[config.mk]
export PLATFORM = asap7
export DESIGN_NAME = pipeline_memory_writeback
export DESIGN_NICKNAME = d
export VERILOG_FILES = /design/src/rtl/pipeline_memory_writeback.sv
export SDC_FILE = /design/constraint.sdc
export NUM_CORES = 1
export LEC_CHECK = 0
export ABC_AREA = 1
export BUFFER_PORTS_ARGS = -buffer_cell BUFx2_ASAP7_75t_R
export CAP_MARGIN = 15
export CORE_MARGIN = 1
export CORE_UTILIZATION = 40
export CORNER = TC
export DETAILED_ROUTE_END_ITERATION = 8
export PLACE_DENSITY = 0.62
export SYNTH_ARGS = -nofsm -noshare
export SYNTH_HDL_FRONTEND = slang
export SYNTH_SLANG_ARGS = --single-unit
[constraint.sdc]
# times in ps, capacitances in fF
create_clock -name clk -period 300 [get_ports clk]
set_clock_uncertainty 5 [all_clocks]
set_input_delay 60 -clock clk [delete_from_list [all_inputs] [get_ports clk]]
set_output_delay 60 -clock clk [all_outputs]
set_load 5 [all_outputs]
[src/rtl/pipeline_memory_writeback.sv]
// Final CPU stage: retires ALU results to the register file and runs loads/stores
// through a req/ready handshake with data memory, stalling upstream while busy.
module pipeline_memory_writeback #(
  parameter logic [3:0] LOAD_OPC  = 4'b1000,
  parameter logic [3:0] STORE_OPC = 4'b1001
) (
  input  logic        clk,
  input  logic        reset,
  input  logic        execute_done,
  input  logic        execute_is_dependent,
  input  logic [15:0] execute_result,
  input  logic [15:0] execute_instr,
  output logic [2:0]  store_src_num,
  input  logic [15:0] store_data,
  output logic        stall,
  output logic        mem_req,
  output logic        mem_we,
  output logic [15:0] mem_addr,
  output logic [15:0] mem_wdata,
  input  logic        mem_ready,
  input  logic [15:0] mem_rdata,
  output logic        wb_en,
  output logic [2:0]  wb_num,
  output logic [15:0] wb_data,
  output logic [15:0] retire_count
);

  typedef enum logic {IDLE = 1'b0, MEM_WAIT = 1'b1} state_e;

  state_e      state_q, state_d;
  logic        mem_req_q, mem_req_d;
  logic        mem_we_q, mem_we_d;
  logic [15:0] mem_addr_q, mem_addr_d;
  logic [15:0] mem_wdata_q, mem_wdata_d;
  logic [2:0]  load_dest_q, load_dest_d;
  logic        wb_en_q, wb_en_d;
  logic [2:0]  wb_num_q, wb_num_d;
  logic [15:0] wb_data_q, wb_data_d;
  logic [15:0] retire_count_q, retire_count_d;

  logic [3:0]  opcode;
  logic        unused_inputs;

  assign opcode        = execute_instr[15:12];
  assign store_src_num = execute_instr[2:0];
  // Writeback eligibility is fully captured by execute_done; the dependency flag is informational.
  assign unused_inputs = execute_is_dependent ^ (^execute_instr[11:3]);

  always_comb begin
    state_d        = state_q;
    mem_req_d      = mem_req_q;
    mem_we_d       = mem_we_q;
    mem_addr_d     = mem_addr_q;
    mem_wdata_d    = mem_wdata_q;
    load_dest_d    = load_dest_q;
    wb_en_d        = 1'b0;
    wb_num_d       = wb_num_q;
    wb_data_d      = wb_data_q;
    retire_count_d = retire_count_q;
    case (state_q)
      IDLE: begin
        if (execute_done) begin
          wb_en_d        = 1'b1;
          wb_num_d       = execute_instr[2:0];
          wb_data_d      = execute_result;
          retire_count_d = retire_count_q + 16'd1;
        end else if (opcode == LOAD_OPC) begin
          state_d     = MEM_WAIT;
          mem_req_d   = 1'b1;
          mem_we_d    = 1'b0;
          mem_addr_d  = execute_result;
          load_dest_d = execute_instr[2:0];
        end else if (opcode == STORE_OPC) begin
          state_d     = MEM_WAIT;
          mem_req_d   = 1'b1;
          mem_we_d    = 1'b1;
          mem_addr_d  = execute_result;
          mem_wdata_d = store_data;
        end
      end
      MEM_WAIT: begin
        // Request fields stay frozen until memory responds; execute_* is ignored here.
        if (mem_ready) begin
          state_d        = IDLE;
          mem_req_d      = 1'b0;
          retire_count_d = retire_count_q + 16'd1;
          if (!mem_we_q) begin
            wb_en_d   = 1'b1;
            wb_num_d  = load_dest_q;
            wb_data_d = mem_rdata;
          end
        end
      end
      default: state_d = IDLE;
    endcase
  end

  always_ff @(posedge clk) begin
    if (reset) begin
      state_q        <= IDLE;
      mem_req_q      <= 1'b0;
      mem_we_q       <= 1'b0;
      mem_addr_q     <= 16'd0;
      mem_wdata_q    <= 16'd0;
      load_dest_q    <= 3'd0;
      wb_en_q        <= 1'b0;
      wb_num_q       <= 3'd0;
      wb_data_q      <= 16'd0;
      retire_count_q <= 16'd0;
    end else begin
      state_q        <= state_d;
      mem_req_q      <= mem_req_d;
      mem_we_q       <= mem_we_d;
      mem_addr_q     <= mem_addr_d;
      mem_wdata_q    <= mem_wdata_d;
      load_dest_q    <= load_dest_d;
      wb_en_q        <= wb_en_d;
      wb_num_q       <= wb_num_d;
      wb_data_q      <= wb_data_d;
      retire_count_q <= retire_count_d;
    end
  end

  assign stall        = (state_q == MEM_WAIT);
  assign mem_req      = mem_req_q;
  assign mem_we       = mem_we_q;
  assign mem_addr     = mem_addr_q;
  assign mem_wdata    = mem_wdata_q;
  assign wb_en        = wb_en_q;
  assign wb_num       = wb_num_q;
  assign wb_data      = wb_data_q;
  assign retire_count = retire_count_q;

endmodule

Yosys cells after proc, flatten, opt, wreduce, memory -nomap -nowiden
Cells that the tools add are included.
W data, S select, Z words.
{ "totals": {"reg_bits": 74, "elab_cells": 56, "output_inout_bits": 74, "inputBits": 69} }
{ "classes": {"n_bitwise": 3, "reduce_logical": 7, "addsub": 1, "muxes": 28, "eq_ne": 7} }
{ "ops": {"columns": ["op", "n"], "rows": [
  ["$mux W16", 7],
  ["$pmux W16 S2", 2],
  ["$add A16 B1 Y16 const B", 1],
  ["$mux W1", 12],
  ["$reduce_and A3 Y1", 4],
  ["$mux W3", 3],
  ["$eq A4 B4 Y1 const B", 2],
  ["$ne A2 B2 Y1 const B", 4],
  ["$pmux W1 S2", 3],
  ["$pmux W3 S2", 1],
  ["$reduce_and A4 Y1", 1],
  ["$ne A3 B3 Y1 const B", 1],
  ["$not A1 Y1", 3],
  ["$reduce_and A2 Y1", 1],
  ["$reduce_bool A2 Y1", 1]
]} }

Logic depth before layout (Yosys ltp)
Gate-level depths: netlist of run 1.
{ "depth": {"depth_word": 5, "mapped_depth": 9, "ltp_nobuf": 7} }

Least setup slack after synthesis of run 1
No wires, ideal clock.
{ "synth_timing": {"path_kind": "register to register", "start": "register state_q (netlist: stall)", "end": "register wb_data_q[10] (netlist: wb_data[10])", "n_path_buf": 4, "period_less_slack_ps": 248.3, "t_arrival_ps": 222.3, "path_stages_with_launch": 10, "setup_ps": 21.0, "setup_slack_ps": 51.7, "required_time_ps": 274.0, "path_cell_list": "DFFHQNx1 > BUFx6f > INVx4 > BUFx12f > NAND2x2 > NAND2x2 > AO21x2 > BUFx12f > BUFx12f > AOI21x1"} }
{ "synth_via": {"elab_chain_len": 3, "elab_cells_between_ends": 6, "cone_classes": "eq/ne: 3; mux: 1; bitwise: 1; reduce/logical: 1"} }
{ "synth_lines": {"columns": ["element", "line", "text"], "rows": [
  ["start: declaration", "30", "state_e state_q, state_d;"],
  ["start signal: assignment", "111", "state_q <= state_d;"],
  ["$not A1 Y1 (no source line)", null, null],
  ["$ne A2 B2 Y1 (no source line)", null, null],
  ["$reduce_and A3 Y1 (no source line)", null, null],
  ["end signal: assignment", "119", "wb_data_q <= wb_data_d;"],
  ["end: declaration", "38", "logic [15:0] wb_data_q, wb_data_d;"]
]} }
Several ways; a longest one is shown, not always the timed one.
A chain may end at the register's enable or synchronous reset.

Final worst setup path of run 1
{ "layout_timing": {"start": "register state_q (netlist: stall)", "end": "register wb_data_q[0] (netlist: wb_data[0])"} }
The elaborated chain is that of the path after synthesis.

==> impl_metrics.toml, run 1 <==
[outcome]
status = "completed"

[critical_path]
r2r-start = "stall$_SDFF_PP0_"
critPathKind = "flop to flop"
r2r_setup_slack_ps = 16
crit_required_ps = 345
cp-startpoint = "stall$_SDFF_PP0_"
critPathArrivalTime_ps = 329
r2r-end = "wb_data[0]$_SDFFE_PP0P_"
r2r_cells = 7
critPathCaptureType = "flop"
path_max_fanout = 21
startpoint_type = "flop"
crit_end = "wb_data[0]$_SDFFE_PP0P_"

[clock_tree]
clock_sinks = 74
cts_tree = "built"
clkLatencyLatePin_ps = 63
clk_pin_slew_ps = 24
ctsResizeCount = 0
root_buffer = "BUFx4"
cts_max_level = 3
cts_made_buffers = 9
clockBufferDepth = 2

[placement]
place_congestion = 0.5440
place_area_sq_um = 64.88
io_buffers = 132
dp.final_hpwl_microns = 894.6
dp_cells = 642
dp_slack_ps = 17.39

[cells_and_area]
nNetsFinal = 637
fin_area_sq_um = 66.44
n_antenna_cell = 0
final_util_pct = 50.70
syn_to_final_growth_pct = 23.06
instances_no_fill = 657
layout-drive-gt1-share_pct = 43.46

[power_and_ir_drop]
intPower_mw = 0.4422
irDropWorstVdd_uv = 2874
p_comb_share_pct = 18.4
p_clk_share_pct = 31.0
power_density_nw_per_um2 = 9288
power_leakage_nw = 58.96
pwr-share-seq_pct = 50.6
power_mw = 0.6171
swShare_pct = 28.34
switchingPower_mw = 0.1749

[logic_synthesis]
synth_top_area_share_pct = 39.97
netlist_area_sq_um = 53.99
synth_ff_type = "DFFHQNx1"
synth_nets = 508
ys_types = 26
synth.area.top_cells = "DFFHQNx1 (40%), OA21x2 (9.8%), AOI21x1 (8.4%)"
async_flop_share_pct = 0
yosysTopAreaCell = "DFFHQNx1"
synth.most_common_cell = "INVx1"
ys_seq_elements = 74
ys_top_cells_by_count = "INVx1 (92), DFFHQNx1 (74), OA21x2 (52)"
netlist_instances = 439
yosysSeqAreaShare_pct = 39.97
synth_area_per_cell_sq_um = 0.1230
yosys_warnings = 1

[timing]
hold_viol = 0
min_period_over_period_pct = 94.66
worst_slew_pin_slew_ps = 93.21
setup_violations = 0
setup_slack_ps = 16.01
whs_ps = 13.28
period_minus_slack_ps = 284.0
rsz0062_at_grt = "no"
slew_viol_final = 0
relSlewSlack_pct = 70.87
fmax_mhz = 3521
fin_tns_setup_ps = 0

[route]
dr_total_vias = 3958
ant_nets = 0
wl_per_cell_microns = 1.737
remaining_drc_errors = 0
routed_wirelength_microns = 1141
drtIter0Drc = 46
drtPass1Iterations = 2
vias_per_cell = 6.024

[die]
placeableCoreArea_sq_um = 131.0
start_util_pct = 41.20
rows = 42
die_h_microns = 13.62
die_area_sq_um = 185.4
io_pins = 143
die_w_microns = 13.62

[grt]
grt_first_pass_wirelength_microns = 1797
grt_max_degree = 22
grt_pass1_vias = 3973
track_usage_pct = 7.814
grt_overflow = 0

[min_path]
hold_class = "input pin to flop"

[run]
maxCapViolCount = 0
cell usage in the layout, fill, tap and decap left out, drive strengths merged:
cell type and count:
AOI211 1, BUF 159, INV 95, OA21 52, AO21 21, DFFHQN 74
AOI21 39, NAND2 24, AND2 24, AOI221 1, NOR3 6, OR2 1
OA211 1, NOR2 34, NAND3 4, AND3 6, OAI21 31
cell type report:
cell class,instances,area (sq um)
flip-flops and latches,74,21.58
clock buffers,15,1.575
well taps,84,2.449
multi-input cells,245,25.62
inverters,94,4.184
fillers,756,64.60
repair buffers,144,10.96
clock inverters,1,0.07290
critical path, stage by stage, from the launching register on:
cell and delay (ps):
DFFHQNx1 70, BUFx3 39, NAND2x1 18, NAND2x2 25
AO21x2 39, BUFx6f 38, OAI21x1 16, AOI21x1 15
power groups by stage:
stage          Clock [mW]  Combinational, mW  Sequential, mW
3_5_place_dp            0              0.114           0.325
4_1_cts             0.195              0.115           0.313
5_1_grt             0.206              0.119           0.313
3_3_place_gp            0              0.114           0.324
6_report            0.191              0.113           0.312
2_1_floorplan           0             0.0831           0.324
worst min-delay path by stage:
stage	start	to	slack [ps]	cells after the start
after detailed placement	wb_data[12]$_SDFFE_PP0P_	wb_data[12]$_SDFFE_PP0P_	48	1
after global placement	wb_data[10]$_SDFFE_PP0P_	wb_data[10]$_SDFFE_PP0P_	48	1
final	execute_result[4]	mem_addr[4]$_SDFFE_PP0P_	13	2
after floorplan	wb_data[12]$_SDFFE_PP0P_	wb_data[12]$_SDFFE_PP0P_	46	1
after CTS	execute_result[7]	mem_addr[7]$_SDFFE_PP0P_	12	2
after global routing	execute_result[14]	mem_addr[14]$_SDFFE_PP0P_	9	2
flip-flops by register name, indices dropped and copies added (netlist names):
register and count:
stall 1, wb_data 16, wb_num 3, mem_wdata 16, mem_addr 16, mem_we 1
load_dest_q 3, retire_count 16, wb_en 1, mem_req 1
cells by family after synthesis:
group                  synth area share (%)
AO/OA/AOI/OAI                         29.30
flip-flops                            39.97
buffers and inverters                 12.58
AND/OR/NAND/NOR                       18.15
routing by layer:
metal  track usage, %  vias to the layer above  wire length, microns
M1                  -                     1624                     -
M2              16.59                     2024                   447
M3              14.02                      213                   498
M4              3.411                       97                    97
M5              4.776                        0                    97
M6                  0                        0                     0
M7                  0                        -                     0
repair_timing:
item,CTS,global route
hold buffers,0,0
endpoints found under the setup margin,0,1
endpoints found under the hold margin,0,0
setup buffers,0,0
Power figures use the tool's default switching activity.
==> inputs of run 2 (changes only) <==
--- a/config.mk
+++ b/config.mk
@@ -13,6 +13,7 @@
 export CORNER = TC
 export DETAILED_ROUTE_END_ITERATION = 8
 export PLACE_DENSITY = 0.62
+export REMOVE_ABC_BUFFERS = 1
 export SYNTH_ARGS = -nofsm -noshare
 export SYNTH_HDL_FRONTEND = slang
 export SYNTH_SLANG_ARGS = --single-unit
==> run 2 against run 1 <==
  * Hold slack better by 0.56 ps
  * Power up 2.3%
  * Register-to-register slack better by 8 ps
  * Via count down 0.43%
  * Worst setup slack better by 8.4 ps
  * Non-clock buffer count unchanged
  * Routed wire length down 2.9%
  * Global-route usage down 0.21 points
  * Die area unchanged
  * First-iteration DRC count down 33%
  * Sequential share of layout area down 0.11 points
==> impl_metrics.toml, run 2 (synthesis gave the netlist of run 1 again) <==
[outcome]
status = "completed"

[grt]
grt_overflow = 0
grt_pass1_vias = 3812
grt_first_pass_wirelength_microns = 1759
track_usage_pct = 7.600
grt_max_degree = 33

[route]
drtPass1Iterations = 3
drtIter0Drc = 31
wl_m4_microns = 92
ant_nets = 0
dr_wl_m3_microns = 491
routed_wirelength_microns = 1108
remaining_drc_errors = 0
wl_per_cell_microns = 1.686
wl_m2_microns = 424
dr_total_vias = 3941
vias_per_cell = 5.998

[clock_tree]
clk_pin_slew_ps = 23
cts_max_level = 3
ctsResizeCount = 0
clockBufferDepth = 2
clock_sinks = 74
hold_buffers = 0
cts_tree = "built"
post-cts-setup-buffer-count = 0
root_buffer = "BUFx4"
cts_made_buffers = 9
clkLatencyLatePin_ps = 63

[power_and_ir_drop]
power_mw = 0.6313
irDropWorstVdd_uv = 2975
power_density_nw_per_um2 = 9468
power_leakage_nw = 59.28

[critical_path]
cp.depth = 7
worst-path-buf-inv = 3
critPathCaptureType = "flop"
cpLargestDelayFamily = "buffers and inverters"
critPathKind = "flop to flop"
path_max_fanout = 20
critical_path.cell_chain = "INVx4 -> NOR2x2 -> NAND2x2 -> INVx2 -> BUFx3 -> OA21x2 -> OA21x2"
r2r-end = "mem_addr[12]$_SDFFE_PP0P_"
cp-startpoint = "stall$_SDFF_PP0_"
r2r_setup_slack_ps = 24
crit_top_cell = "OA21x2"
r2r_cells = 7
crit_end = "mem_addr[12]$_SDFFE_PP0P_"
slowest_stage = "DFFHQNx1"
r2r-start = "stall$_SDFF_PP0_"
startpoint_type = "flop"
max_stage_delay_ps = 69
crit_required_ps = 346
critPathArrivalTime_ps = 321

[timing]
hold_viol = 0
period_minus_slack_ps = 275.6
slew_viol_final = 0
fin_tns_setup_ps = 0
min_period_over_period_pct = 91.86
worst_slew_pin_slew_ps = 84.91
rsz0062_at_grt = "no"
fmax_mhz = 3629
relSlewSlack_pct = 73.46
setup_violations = 0

[cells_and_area]
fillerInstances = 755
layout-drive-gt1-share_pct = 43.46
nNetsFinal = 637
syn_to_final_growth_pct = 23.49
final_common_cell = "BUFx2"
n_antenna_cell = 0
mostFrequentLayoutCells = "BUFx2 (134), INVx1 (91), DFFHQNx1 (74)"

[die]
placeableCoreArea_sq_um = 131.0
io_pins = 143
die_area_sq_um = 185.4
start_util_pct = 41.20
die_h_microns = 13.62
die_w_microns = 13.62
rows = 42

[min_path]
hold_class = "input pin to flop"

[placement]
dp.final_hpwl_microns = 860
place_congestion = 0.5426
io_buffers = 132

[run]
maxCapViolCount = 0
==> run 2: metrics by stage <==
stage / area, sq um / hold slack, ps / utilization, % / setup slack, ps / std cells
finish: 66.67 / 13.84 / 50.88 / 24.43 / 657
global route: 66.67 / 8.542 / 50.88 / 14.66 / 657
CTS: 66.76 / 11.14 / 50.95 / 3.909 / 658
detailed placement: 64.94 / 47.89 / 49.56 / 25.50 / 642
global placement: 64.94 / 47.54 / 49.56 / 27.05 / 642
floorplan: 51.37 / 46.61 / - / -79.13 / 413
==> run 2: where the power goes <==
| group | internal [mW] | total [mW] | switching (mW) | leakage [nW] |
|---|---|---|---|---|
| clock | 0.106 | 0.206 | 0.0994 | 2.23 |
| combinational | 0.0470 | 0.113 | 0.0664 | 40.6 |
| sequential | 0.305 | 0.312 | 0.00750 | 16.4 |
| total | 0.458 | 0.631 | 0.173 | 59.3 |
==> run 2: layout make-up <==
class                      instances  area, sq um  share of cell area (%)
clock buffer                      16        1.823                   2.733
sequential                        74        21.58                   32.36
tap                               84        2.449                   3.674
multi-input combinational        245        25.62                   38.42
timing repair buffer             144        11.02                   16.53
inverter                          94        4.184                   6.276
==> run 2: per-layer routing <==
| metal | vias to the layer above | global-route usage (%) | share of wire [%] |
|---|---|---|---|
| M3 | 212 | 13.78 | 44 |
| M7 | - | 0 | 0 |
| M6 | 0 | 0 | 0 |
| M1 | 1624 | - | - |
| M5 | 0 | 4.730 | 8.9 |
| M2 | 2009 | 16.44 | 38 |
| M4 | 96 | 2.733 | 8.3 |
==> run 2: how the worst min path moves through the flow <==
stage	startpoint	to	slack, ps	cells after the start
floorplan	wb_data[0]$_SDFFE_PP0P_	wb_data[0]$_SDFFE_PP0P_	47	1
global placement	wb_data[4]$_SDFFE_PP0P_	wb_data[4]$_SDFFE_PP0P_	48	1
detailed placement	wb_data[2]$_SDFFE_PP0P_	wb_data[2]$_SDFFE_PP0P_	48	1
CTS	execute_instr[0]	load_dest_q[0]$_SDFFE_PP0P_	11	3
global route	execute_result[13]	mem_addr[13]$_SDFFE_PP0P_	9	2
finish	execute_instr[0]	load_dest_q[0]$_SDFFE_PP0P_	14	3
==> run 2: worst min-delay path, stage by stage <==
cell and delay (ps):
BUFx2 18, OAI21x1 12, AOI21x1 8
==> inputs of run 3 (changes only) <==
--- a/config.mk
+++ b/config.mk
@@ -13,7 +13,6 @@
 export CORNER = TC
 export DETAILED_ROUTE_END_ITERATION = 8
 export PLACE_DENSITY = 0.62
-export REMOVE_ABC_BUFFERS = 1
 export SYNTH_ARGS = -nofsm -noshare
 export SYNTH_HDL_FRONTEND = slang
 export SYNTH_SLANG_ARGS = --single-unit
==> constraint.sdc (replaced) <==
# times in ps, capacitances in fF
create_clock -name clk -period 310 [get_ports clk]
set_clock_uncertainty 5 [all_clocks]
set_input_delay 62 -clock clk [delete_from_list [all_inputs] [get_ports clk]]
set_output_delay 62 -clock clk [all_outputs]
set_load 5 [all_outputs]
==> run 3 against run 2 <==
  * Cell count down 0.15%
  * Register-to-register slack better by 13 ps
  * Sequential share of layout area up 0.078 points
  * Critical path depth down 4
  * Utilization down 0.12 points
  * Die area unchanged
  * Combinational power down 4%
  * Worst setup slack worse by 13 ps
  * Power down 2.8%
  * Critical path type is now flop to primary output
  * Largest cell class unchanged
==> impl_metrics.toml, run 3 (synthesis gave the netlist of run 1 again) <==
[clock_tree]
root_buffer = "BUFx4"
clockBufferDepth = 2
clkLatencyLatePin_ps = 63
cts_made_buffers = 9
hold_buffers = 0
cts_tree = "built"
clk_pin_slew_ps = 23
cts_max_level = 3
clock_sinks = 74

[critical_path]
critPathKind = "flop to primary output"
critPathCaptureType = "primary output"
critical_path.cell_chain = "INVx4 -> BUFx3 -> BUFx2"
cpLargestDelayFamily = "buffers and inverters"
startpoint_type = "flop"
r2r-end = "wb_data[5]$_SDFFE_PP0P_"
critPathArrivalTime_ps = 232
r2r_setup_slack_ps = 38
crit_required_ps = 243
r2r_cells = 7
r2r-start = "stall$_SDFF_PP0_"
worst-path-buf-inv = 3
crit_end = "stall"
max_stage_delay_ps = 71
slowest_stage = "DFFHQNx1"
path_max_fanout = 17
cp-startpoint = "stall$_SDFF_PP0_"
cp.depth = 3

[timing]
relSlewSlack_pct = 64.49
worst_slew_pin_slew_ps = 113.6
rsz0062_at_grt = "no"
period_minus_slack_ps = 298.9
min_period_over_period_pct = 96.43
slew_viol_final = 0
fmax_mhz = 3345
fin_tns_setup_ps = 0
setup_violations = 0
hold_viol = 0
setup_slack_ps = 11.05

[placement]
dp_slack_ps = 27.61
place_congestion = 0.5441
place_area_sq_um = 64.59
dp_cells = 640
dp.final_hpwl_microns = 876
io_buffers = 132

[cells_and_area]
instances_no_fill = 656
layout-drive-gt1-share_pct = 43.36
syn_to_final_growth_pct = 23.20
nNetsFinal = 637
fin_area_sq_um = 66.51
n_antenna_cell = 0
final_util_pct = 50.76
final_common_cell = "BUFx2"
fillerInstances = 762
mostFrequentLayoutCells = "BUFx2 (133), INVx1 (91), DFFHQNx1 (74)"

[route]
routed_wirelength_microns = 1123
dr_total_vias = 3935
wl_m4_microns = 106
drtIter0Drc = 66
dr_wl_m3_microns = 508
ant_nets = 0
wl_m2_microns = 419
wl_per_cell_microns = 1.712
drtPass1Iterations = 2
vias_per_cell = 5.998
remaining_drc_errors = 0

[power_and_ir_drop]
power_leakage_nw = 59.33
power_density_nw_per_um2 = 9223
irDropWorstVdd_uv = 3039

[die]
die_w_microns = 13.62
die_h_microns = 13.62
io_pins = 143
start_util_pct = 41.20
rows = 42
placeableCoreArea_sq_um = 131.0
die_area_sq_um = 185.4

[grt]
grt_first_pass_wirelength_microns = 1798
track_usage_pct = 7.800
grt_pass1_vias = 3968
grt_overflow = 0
grt_max_degree = 55

[run]
maxCapViolCount = 0

[outcome]
status = "completed"

[min_path]
hold_class = "input pin to flop"
==> run 3: cell count changes in the layout (fill, tap and decap cells not counted) <==
cell	before	now
BUFx3	7	9
BUFx2	134	133
BUFx4f	3	2
BUFx6f	4	3
==> run 3: what timing repair did <==
action | 4_1_cts | 5_1_grt
setup endpoints to repair | 0 | 1
hold endpoints to repair | 0 | 0
gates resized for setup | 0 | 0
setup buffers | 0 | 1
==> run 3: cell type report <==
type	instances	area, sq um	share of cell area, %
Clock buffer	15	1.837	2.762
Sequential cell	74	21.58	32.44
Multi-Input combinational cell	245	25.62	38.51
Inverter	94	4.184	6.291
Tap cell	84	2.449	3.683
Timing Repair Buffer	144	10.85	16.31
==> run 3: power by group <==
group | internal [mW] | total, mW | switching [mW] | leakage (nW)
Sequential | 0.295 | 0.302 | 0.00729 | 16.4
Clock | 0.107 | 0.202 | 0.0949 | 2.34
Combinational | 0.0447 | 0.109 | 0.0643 | 40.6
==> run 3: through the flow <==
stage	hold WS (ps)	power, mW
2_1_floorplan	46.42	0.3936
3_3_place_gp	47.96	0.4231
3_5_place_dp	48.21	0.4238
4_1_cts	13.97	0.6189
5_1_grt	11.43	0.6333
6_report	16.36	0.6134
==> run 3: how the worst min path moves through the flow <==
| stage | from | to | slack, ps | cells after the start |
|---|---|---|---|---|
| detailed placement | wb_num[1]$_SDFFE_PP0P_ | wb_num[1]$_SDFFE_PP0P_ | 48 | 1 |
| global placement | wb_data[10]$_SDFFE_PP0P_ | wb_data[10]$_SDFFE_PP0P_ | 48 | 1 |
| floorplan | wb_data[12]$_SDFFE_PP0P_ | wb_data[12]$_SDFFE_PP0P_ | 46 | 1 |
| CTS | execute_result[15] | mem_addr[15]$_SDFFE_PP0P_ | 14 | 2 |
| global route | execute_result[15] | mem_addr[15]$_SDFFE_PP0P_ | 11 | 2 |
| finish | execute_result[12] | mem_addr[12]$_SDFFE_PP0P_ | 16 | 2 |
==> run 3: metal layers <==
layer,vias to the layer above,track usage (%),part of all wire (%)
M7,-,0,0
M6,0,0,0
M5,0,4.365,7.9
M4,96,3.608,9.4
M3,208,14.69,45
M2,2008,15.90,37
M1,1623,-,-
